`src/rtl/sum_req_initiator.sv`:
```
// sum_req_initiator: buffers upstream operand pairs in a small FIFO, issues them one at a
// time to a single-cycle start/valid sum responder and returns each result (or a timeout
// error) upstream as a one-cycle strobe.
module sum_req_initiator #(
    parameter int unsigned W       = 16,
    parameter int unsigned DEPTH   = 4,
    parameter int unsigned TIMEOUT = 4
) (
    input  logic         clk,
    input  logic         rst_n,
    input  logic         req_valid,
    output logic         req_ready,
    input  logic [W-1:0] req_a,
    input  logic [W-1:0] req_b,
    output logic         start,
    output logic [W-1:0] a,
    output logic [W-1:0] b,
    input  logic [W-1:0] y,
    input  logic         valid,
    output logic         rsp_valid,
    output logic [W-1:0] rsp_sum,
    output logic         rsp_err,
    output logic         spurious_err,
    output logic         busy
);

    localparam int unsigned AW = $clog2(DEPTH);
    localparam int unsigned CW = AW + 1;
    localparam int unsigned TW = $clog2(TIMEOUT + 1);

    typedef enum logic [1:0] {StIdle, StIssue, StWait} state_e;

    state_e          state_q, state_d;
    logic [W-1:0]    mem_a_q [DEPTH];
    logic [W-1:0]    mem_b_q [DEPTH];
    logic [AW-1:0]   wr_ptr_q, rd_ptr_q;
    logic [CW-1:0]   count_q, count_d;
    logic [W-1:0]    a_q, a_d, b_q, b_d;
    logic [TW-1:0]   cnt_q, cnt_d;
    logic            rsp_valid_q, rsp_valid_d;
    logic            rsp_err_q, rsp_err_d;
    logic [W-1:0]    rsp_sum_q, rsp_sum_d;
    logic            spur_q, spur_d;
    logic            full, empty, push, pop;

    assign full      = (count_q == CW'(DEPTH));
    assign empty     = (count_q == '0);
    assign req_ready = !full;
    // A full FIFO refuses the push even when the head pops on the same edge.
    assign push      = req_valid && !full;

    // FIFO storage; no reset needed, occupancy is tracked by count_q.
    always_ff @(posedge clk) begin
        if (push) begin
            mem_a_q[wr_ptr_q] <= req_a;
            mem_b_q[wr_ptr_q] <= req_b;
        end
    end

    // FIFO occupancy update.
    always_comb begin
        count_d = count_q;
        unique case ({push, pop})
            2'b10:   count_d = count_q + 1'b1;
            2'b01:   count_d = count_q - 1'b1;
            default: count_d = count_q;
        endcase
    end

    // FSM next state; the head entry stays in the FIFO until its response is returned.
    always_comb begin
        state_d     = state_q;
        a_d         = a_q;
        b_d         = b_q;
        cnt_d       = cnt_q;
        rsp_valid_d = 1'b0;
        rsp_err_d   = 1'b0;
        rsp_sum_d   = rsp_sum_q;
        pop         = 1'b0;
        unique case (state_q)
            StIdle: begin
                if (!empty) begin
                    state_d = StIssue;
                    a_d     = mem_a_q[rd_ptr_q];
                    b_d     = mem_b_q[rd_ptr_q];
                end
            end
            StIssue: begin
                state_d = StWait;
                cnt_d   = '0;
            end
            StWait: begin
                if (valid) begin
                    rsp_valid_d = 1'b1;
                    rsp_sum_d   = y;
                    pop         = 1'b1;
                    state_d     = StIdle;
                end else if (cnt_q == TW'(TIMEOUT - 1)) begin
                    rsp_valid_d = 1'b1;
                    rsp_err_d   = 1'b1;
                    rsp_sum_d   = '0;
                    pop         = 1'b1;
                    state_d     = StIdle;
                end else begin
                    cnt_d = cnt_q + 1'b1;
                end
            end
            default: state_d = StIdle;
        endcase
    end

    // A valid outside WAIT is a protocol violation; remember it until reset.
    assign spur_d = spur_q | (valid && (state_q != StWait));

    // State, pointer and output registers.
    always_ff @(posedge clk or negedge rst_n) begin
        if (!rst_n) begin
            state_q     <= StIdle;
            wr_ptr_q    <= '0;
            rd_ptr_q    <= '0;
            count_q     <= '0;
            a_q         <= '0;
            b_q         <= '0;
            cnt_q       <= '0;
            rsp_valid_q <= 1'b0;
            rsp_err_q   <= 1'b0;
            rsp_sum_q   <= '0;
            spur_q      <= 1'b0;
        end else begin
            state_q     <= state_d;
            if (push) wr_ptr_q <= wr_ptr_q + 1'b1;
            if (pop)  rd_ptr_q <= rd_ptr_q + 1'b1;
            count_q     <= count_d;
            a_q         <= a_d;
            b_q         <= b_d;
            cnt_q       <= cnt_d;
            rsp_valid_q <= rsp_valid_d;
            rsp_err_q   <= rsp_err_d;
            rsp_sum_q   <= rsp_sum_d;
            spur_q      <= spur_d;
        end
    end

    assign start        = (state_q == StIssue);
    assign a            = a_q;
    assign b            = b_q;
    assign rsp_valid    = rsp_valid_q;
    assign rsp_sum      = rsp_sum_q;
    assign rsp_err      = rsp_err_q;
    assign spurious_err = spur_q;
    assign busy         = !empty || (state_q != StIdle);

endmodule
```
`config.mk`:
```
export PLATFORM = asap7
export DESIGN_NAME = sum_req_initiator
export DESIGN_NICKNAME = d
export VERILOG_FILES = /design/src/rtl/sum_req_initiator.sv
export SDC_FILE = /design/constraint.sdc
export NUM_CORES = 1
export LEC_CHECK = 0
export ABC_CLOCK_PERIOD_IN_PS = 200
export BUFFER_PORTS_ARGS = -buffer_cell BUFx3_ASAP7_75t_R
export CAP_MARGIN = 20
export CORE_MARGIN = 3
export CORE_UTILIZATION = 40
export CORNER = BC
export CTS_CLUSTER_DIAMETER = 30
export DETAILED_ROUTE_END_ITERATION = 12
export GPL_ROUTABILITY_DRIVEN = 0
export SLEW_MARGIN = 15
export SYNTH_ARGS = -nofsm -noshare
export SYNTH_HDL_FRONTEND = slang
export SYNTH_SLANG_ARGS = --single-unit
```
`constraint.sdc`:
```
# times in ps, capacitances in fF
create_clock -name clk -period 200 [get_ports clk]
set_clock_uncertainty 15 [all_clocks]
set_input_delay 40 -clock clk [delete_from_list [all_inputs] [get_ports clk]]
set_output_delay 40 -clock clk [all_outputs]
set_load 1 [all_outputs]
```
==> flow_summary.yaml, run 1 <==
placement:
  placed_area_um2: 138
  portBuffers: 105
  dp_hpwl_um: 1840
  dp_cells: 1173
sta:
  fin_ws_ps: -34.4
  setup_viol: 117
  maxSlewViolCount: 0
  max-slew-margin-rel_pct: 79.2
  min_period_ps: 234
  clock.fmax_mhz: 4270
  whs_ps: 2.30
  rsz0062_at_grt: "true"
  fin_crit_sh_pct: 117
  hold_violations: 0
  worst_slew_pin_slew_ps: 66.5
final_layout:
  regArea_um2: 61.2
  design_area_um2: 159
  drive_above_1_share_pct: 48.2
  syn_to_final_growth_pct: 28.7
  post-route-util_pct: 52.5
  fill_cells: 1585
  final_cell_mix: "BUFx2, BUFx3, DFFHQNx1"
  multi_input_area_um2: 51.4
  fin_cells: 1363
  n_antenna_cell: 0
  final_common_cell: "BUFx2"
  final_net_count: 1274
die:
  core_um2: 303
  io_pins: 106
  die_area_um2: 556
  die-height_um: 23.6
  row_count: 64
  initial_core_util_pct: 40.8
  die_w_um: 23.6
clocking:
  cts_buffer_depth: 2
  cts-buffers-inserted: 17
  htreeDepth: 4
  cts_tree: "done"
  clock-sinks: 191
  cts-root-buf: "BUFx4"
  clk_latency_ps: 66
  path_clk_slew_ps: 15
run_status:
  violations: "negative setup slack"
  status: "complete, but fails checks"
power_and_ir_drop:
  p_per_area_nw_per_um2: 53800
  p_leak_nw: 94.3
  report.power.total_mw: 8.58
  max-vdd-ir-drop_mv: 12.4
yosys:
  synthesis.area_um2: 124
  syn_area_per_cell_um2: 0.138
  yosysWarnings: 1
  synth-seq-area-share_pct: 49.5
  ys_ff_latch: 191
  syn_inst: 894
  synth_cell_types: 29
detailed_routing:
  ant_nets: 0
  first_pass_iters: 4
  post_drt_wl_per_cell_um: 2.02
  via_per_inst: 6.36
  drtIter0Drc: 185
  drc: 0
  num_vias: 8664
  drt_wl_total_um: 2760
run:
  max_cap_violations: 0
min_path:
  min_path_type: "in -> reg"
  min_from: "req_a[15]"
setup_path:
  startpoint: "count_q[1]"
  critPathMaxFanout: 3
  path_class: "reg -> out"
  worst_setup_path_end_kind: "output pin"
  reg2reg_from: "count_q[0]"
  cp.arrival_ps: 179
  start_kind: "register"
  required_ps: 145
grt:
  grt_max_degree: 35
  grt_pass1_wl_um: 4170
  grt_use_total_pct: 5.80
  overflow: 0
  grt_pass1_vias: 7869
## metrics by stage
| step | worst slack [ps] | TNS (ps) |
|---|---|---|
| finish | -34.4 | -936 |
| global route | -40.6 | -1421 |
| CTS | -40.0 | -92.2 |
| detailed placement | -3.99 | -85.7 |
| global placement | -1.18 | -4.58 |
| floorplan | 0.566 | 0 |
## layer usage
metal | global-route usage [%] | vias up | wire length [um]
M7 | 0 | - | 0
M4 | 1.95 | 70 | 190
M2 | 13.0 | 4766 | 1160
M3 | 11.5 | 328 | 1310
M5 | 1.81 | 0 | 98
M6 | 0 | 0 | 0
M1 | - | 3500 | -
## flip-flops by register name (all words and copies together) (netlist names), 3 cells and up
name     count
mem_a_q     64
count_q      3
b           16
mem_b_q     64
rsp_sum     16
cnt_q        3
a           16
## final timing paths
kind	endpoint	slack, ps	cells past startpoint
worst max-delay path	busy	-34	4
max in group asynchronous	b[10]	132	5
worst min-delay path	mem_a_q[2][15]	2	4
worst min register to register	cnt_q[2]	25	1
min in group asynchronous	rsp_err	5	5
worst max register to register	mem_b_q[3][11]	-19	8
## synthesized netlist by cell type
cell type | instances | area share [%]
OR5x1 | 1 | 0.094
DFFASRHQNx1 | 63 | 19
BUFx6f | 6 | 0.71
DFFHQNx1 | 128 | 30
AO221x1 | 1 | 0.12
OAI21x1 | 5 | 0.47
TIEHIx1 | 1 | 0.035
AO21x2 | 55 | 4.5
BUFx3 | 14 | 0.99
OR3x1 | 36 | 2.5
NOR2x1 | 67 | 4.7
OA21x2 | 100 | 8.2
INVx1 | 130 | 4.6
AO32x1 | 16 | 1.5
XNOR2x2 | 5 | 0.65
OA211x2 | 66 | 6.2
BUFx4f | 1 | 0.094
NAND2x2 | 1 | 0.12
AND3x1 | 4 | 0.28
BUFx12f | 8 | 1.7
AND3x2 | 2 | 0.16
AO21x1 | 13 | 0.92
AND2x2 | 2 | 0.14
AOI211x1 | 1 | 0.14
NAND2x1 | 132 | 9.3
AND4x1 | 1 | 0.082
OR2x2 | 2 | 0.14
AOI21x1 | 1 | 0.094
BUFx2 | 32 | 1.9
## worst max-delay path: stages (launching register included)
cell	delay [ps]
DFFASRHQNx1	51
AND3x1	25
AND3x1	20
INVx1	6
BUFx3	13
## cells by family after synthesis
kind of cell / synth area share [%]
other cells: 0.0353
flops: 49.5
buf+inv: 9.97
simple gates: 17.6
xor+xnor: 0.648
compound gates: 22.3
## power by group
| group | switching [mW] | internal [mW] |
|---|---|---|
| registers | 0.478 | 2.68 |
| clock network | 0.636 | 0.672 |
| logic | 1.74 | 2.38 |
| total | 2.85 | 5.72 |
## cell type report
class | count | share of cell area [%]
inverter | 130 | 3.60
clock buffer | 20 | 2.71
timing repair buffer | 308 | 17.3
multi-input combinational | 511 | 32.2
tap | 128 | 2.34
clock inverter | 12 | 1.68
sequential | 191 | 38.4
tie | 63 | 1.73
## what timing repair did
action	CTS	global route
setup buffers	6	7
gates resized for setup	8	43
setup endpoints to repair	86	33
hold buffers	136	3
endpoints found under the hold margin	201	7
pin swaps	1	6
gates cloned	0	6
No activity file was read; power rests on OpenSTA's default activity.
==> run 2: changes to the inputs <==
BUFFER_PORTS_ARGS = -buffer_cell BUFx2_ASAP7_75t_R   (was -buffer_cell BUFx3_ASAP7_75t_R)
==> flow_summary.yaml, run 2 (synthesis gave the netlist of run 1 again) <==
power_and_ir_drop:
  p_per_area_nw_per_um2: 54100
  netSwitchingFraction_pct: 34.3
  p_clk_share_pct: 13.7
  max-vdd-ir-drop_mv: 14.5
  internal-power_mw: 5.90
  power_switching_mw: 3.08
  pwr-share-seq_pct: 36.2
  report.power.total_mw: 8.98
  p_leak_nw: 102
  pwr-share-comb_pct: 50.2
sta:
  fin_crit_sh_pct: 119
  hold_violations: 0
  setup_viol: 146
  min_period_ps: 238
  clock.fmax_mhz: 4200
  worst_slew_pin_slew_ps: 105
  max-slew-margin-rel_pct: 67.3
  rsz0062_at_grt: "true"
  maxSlewViolCount: 0
  fin_ws_ps: -37.8
run:
  max_cap_violations: 0
detailed_routing:
  drtIter0Drc: 171
  via_per_inst: 6.63
  first_pass_iters: 4
  num_vias: 9203
  post_drt_wl_per_cell_um: 2.23
  drc: 0
  ant_nets: 0
  drt_wl_total_um: 3090
min_path:
  whs_path_depth: 4
  min_path_type: "in -> reg"
  worstHoldEndpoint: "mem_a_q[2][15]"
  min_from: "req_a[15]"
setup_path:
  crit_chain: "AND3x1, AND3x1, INVx1, BUFx3"
  worst_setup_path_end_kind: "output pin"
  rrSetupSlack_ps: -25
  crit_path_max_incr_delay_ps: 54
  cpMostUsedCell: "AND3x1"
  critPathMaxFanout: 4
  cp_slowest_cell: "DFFASRHQNx1"
  reg2reg_from: "count_q[1]"
  cp.arrival_ps: 183
  path_class: "reg -> out"
  crit_buf_inv: 2
  timing.critical_path.max_delay_family: "flip-flops"
  reg2reg_depth: 8
  start_kind: "register"
  required_ps: 145
  r2r_end: "mem_b_q[3][3]"
clocking:
  path_clk_slew_ps: 15
  cts_tree: "done"
  clk_latency_ps: 64
  cts_buffer_depth: 2
  cts-buffers-inserted: 17
  clock-sinks: 191
  htreeDepth: 4
  cts-root-buf: "BUFx4"
final_layout:
  fill_cells: 1574
  largestRegisters: "mem_a_q: 64 flops, mem_b_q: 64 flops"
  final_common_cell: "BUFx2"
  multi_input_area_um2: 55.0
  drive_above_1_share_pct: 53.8
  regArea_um2: 61.2
  n_antenna_cell: 0
  final_net_count: 1301
  syn_to_final_growth_pct: 34.1
  final_cell_mix: "BUFx2, DFFHQNx1, INVx1"
die:
  core_um2: 303
  initial_core_util_pct: 40.8
  die_w_um: 23.6
  die-height_um: 23.6
  row_count: 64
  io_pins: 106
  die_area_um2: 556
grt:
  overflow: 0
  grt_use_total_pct: 5.94
  grt_pass1_vias: 7884
  grt_pass1_wl_um: 4240
  grt_max_degree: 35
run_status:
  violations: "negative setup slack"
  status: "complete, but fails checks"
placement:
  portBuffers: 105
  dp_slack_ps: -6.54
  dp_hpwl_um: 1860
## run 2: changes by cell type in the layout (fill, tap and decap cells not counted), sizes merged
cell	change
BUF	+24
AND3	+1
OR3	+1
## run 2: cell type report
cell class	count	share of cell area, %
sequential	191	36.9
timing repair buffer	333	18.7
inverter	130	3.47
clock buffer	19	2.36
clock inverter	12	1.56
multi-input combinational	513	33.2
tap	128	2.25
tie	63	1.66
## run 2: metal layers
layer | track usage, % | wire (um) | vias up
M5 | 1.84 | 105 | 2
M3 | 11.6 | 1490 | 447
M4 | 1.95 | 240 | 84
M2 | 13.4 | 1250 | 5111
M6 | 0.0328 | 1 | 2
M1 | - | - | 3557
M7 | 0.100 | 5 | -
## run 2: how the worst max path moves through the flow
stage / slack [ps] / end / from / depth (start not counted)
after floorplan: 0.6 / mem_a_q[1][0] / count_q[1] / 7
after global placement: -2 / mem_b_q[3][3] / count_q[0] / 6
after detailed placement: -7 / mem_a_q[3][13] / count_q[0] / 6
after CTS: -42 / busy / count_q[0] / 4
after global routing: -45 / busy / count_q[1] / 4
final: -38 / busy / count_q[0] / 4
## run 2: power by group through the flow
stage	Sequential [mW]	Combinational [mW]	Clock [mW]
floorplan	3.16	3.23	0
finish	3.25	4.51	1.23
CTS	3.15	3.92	1.24
global route	3.29	4.72	1.28
global placement	3.20	3.75	0
detailed placement	3.20	3.78	0
## run 2: what timing repair did
action | CTS | global route
gates cloned | 2 | 26
setup buffers | 3 | 19
endpoints found under the setup margin | 49 | 119
endpoints found under the hold margin | 161 | 1
hold buffers | 134 | 1
pin swaps | 0 | 5
gates resized for setup | 13 | 162
## run 2: metrics by stage
stage	hold slack [ps]	instance area [um2]	instances	utilization (%)	setup TNS, ps
6_report	2.43	166	1389	54.7	-2121
5_1_grt	0.313	166	1389	54.7	-2764
4_1_cts	0.0890	154	1343	50.7	-99.0
3_5_place_dp	25.2	137	1173	45.0	-172
3_3_place_gp	24.4	137	1173	45.0	-23.4
2_1_floorplan	8.10	126	956	-	0
## run 2: worst register-to-register path, delay by kind of cell (launching register included)
kind / cells / stage delay, ps
AND/OR/NAND/NOR: 3 / 66
AO/OA/AOI/OAI: 2 / 28
flip-flops: 1 / 56
buffers and inverters: 3 / 53
==> run 3: changes to the inputs <==
TNS_END_PERCENT = 1   (was not set)
==> flow_summary.yaml, run 3 (synthesis gave the netlist of run 1 again) <==
setup_path:
  worst_setup_path_end_kind: "output pin"
  endpoint: "busy"
  crit_chain: "AND3x1, AND3x1, INVx1, BUFx3"
  crit_path_max_incr_delay_ps: 57
  reg2reg_depth: 5
  required_ps: 145
  r2r_end: "b[12]"
  cpMostUsedCell: "AND3x1"
  critPathMaxFanout: 5
  start_kind: "register"
  path_class: "reg -> out"
  cp_slowest_cell: "DFFASRHQNx1"
  rrSetupSlack_ps: -37
  cp.arrival_ps: 183
  reg2reg_from: "rd_ptr_q[0]"
  startpoint: "count_q[1]"
sta:
  setup_viol: 87
  worst_slew_pin_slew_ps: 136
  maxSlewViolCount: 0
  whs_ps: 3.43
  fin_ws_ps: -38.1
  fin_crit_sh_pct: 119
  min_period_ps: 238
  hold_violations: 0
  rsz0062_at_grt: "true"
  clock.fmax_mhz: 4200
  max-slew-margin-rel_pct: 57.6
placement:
  dp_slack_ps: -3.40
  placed_area_um2: 137
  portBuffers: 105
  dp_hpwl_um: 1850
power_and_ir_drop:
  p_per_area_nw_per_um2: 53900
  max-vdd-ir-drop_mv: 12.3
  p_leak_nw: 87.0
detailed_routing:
  ant_nets: 0
  post_drt_wl_per_cell_um: 2.01
  drc: 0
  num_vias: 8538
  first_pass_iters: 5
  drt_wl_total_um: 2690
  via_per_inst: 6.36
  drtIter0Drc: 155
clocking:
  cts-root-buf: "BUFx4"
  cts_tree: "done"
  clock-sinks: 191
  cts_buffer_depth: 2
  htreeDepth: 4
  cts-buffers-inserted: 17
  clk_latency_ps: 64
  path_clk_slew_ps: 17
final_layout:
  regArea_um2: 61.2
  largestRegisters: "mem_a_q: 64 flops, mem_b_q: 64 flops"
  fill_cells: 1589
  design_area_um2: 153
  syn_to_final_growth_pct: 23.8
  drive_above_1_share_pct: 46.5
  final_cell_mix: "BUFx2, NAND2x1, DFFHQNx1"
  final_common_cell: "BUFx2"
  multi_input_area_um2: 50.7
  final_net_count: 1253
  n_antenna_cell: 0
grt:
  grt_pass1_vias: 7924
  grt_max_degree: 63
  grt_use_total_pct: 5.85
  overflow: 0
  grt_pass1_wl_um: 4200
die:
  initial_core_util_pct: 40.8
  core_um2: 303
  row_count: 64
  die_w_um: 23.6
  die_area_um2: 556
  die-height_um: 23.6
  io_pins: 106
run_status:
  violations: "negative setup slack"
  status: "complete, but fails checks"
run:
  max_cap_violations: 0
min_path:
  min_path_type: "in -> reg"
run 3: cell count changes in the layout (fill, tap and decap cells not counted), sizes merged:
cell / previous run / this run
BUF: 352 / 306
CKINVDC: 6 / 1
AND3: 7 / 6
OR3: 37 / 36
INV: 136 / 142
run 3: area by class of cell:
type / instances / area share [%]
sequential: 191 / 40.0
multi-input combinational: 511 / 33.1
timing repair buffer: 287 / 15.6
inverter: 130 / 3.75
tap: 128 / 2.44
clock buffer: 19 / 2.40
tie: 63 / 1.80
clock inverter: 13 / 0.999
run 3: worst min path at each step:
stage          cells past startpoint  slack (ps)      start              to
3_5_place_dp                       1          25   cnt_q[2]        cnt_q[2]
3_3_place_gp                       1          24   cnt_q[2]        cnt_q[2]
4_1_cts                            4        0.05  req_b[14]  mem_b_q[1][14]
6_report                           4           3  req_b[13]  mem_b_q[3][13]
2_1_floorplan                      0           8      rst_n            a[0]
5_1_grt                            4       0.008   req_b[7]   mem_b_q[1][7]
run 3: per-layer routing:
layer / vias to the layer above / wire length, um / GRT usage, %
M1: 3458 / - / -
M2: 4654 / 1150 / 13.6
M3: 350 / 1230 / 11.1
M4: 76 / 203 / 2.01
M5: 0 / 102 / 1.91
M6: 0 / 0 / 0
M7: - / 0 / 0
run 3: critical path: cells and delay by family, from the launching register on:
| kind | cells | cell delay, ps |
|---|---|---|
| buffers and inverters | 2 | 19 |
| DFF | 1 | 57 |
| and+or+nand+nor | 2 | 44 |
run 3: power breakdown:
| part | internal, mW | leakage [nW] | switching [mW] |
|---|---|---|---|
| clock network | 0.562 | 4.52 | 0.592 |
| logic | 2.25 | 56.0 | 1.69 |
| registers | 2.68 | 26.5 | 0.477 |
run 3: per-stage QoR:
| step | cells | TNS (ps) | power, mW | utilization, % |
|---|---|---|---|---|
| floorplan | 956 | -10.2 | 6.39 | - |
| finish | 1342 | -1224 | 8.25 | 50.5 |
| CTS | 1334 | -104 | 8.23 | 50.0 |
| global placement | 1176 | -12.6 | 6.98 | 45.2 |
| detailed placement | 1176 | -77.5 | 6.99 | 45.2 |
| global route | 1342 | -1602 | 8.56 | 50.5 |
run 3: timing repair:
| action | in CTS | in global routing |
|---|---|---|
| gates resized for setup | 8 | 13 |
| setup endpoints to repair | 51 | 129 |
| pin swaps | 1 | 2 |
| hold buffers | 125 | 6 |
| hold endpoints to repair | 175 | 10 |
| setup buffers | 1 | 2 |
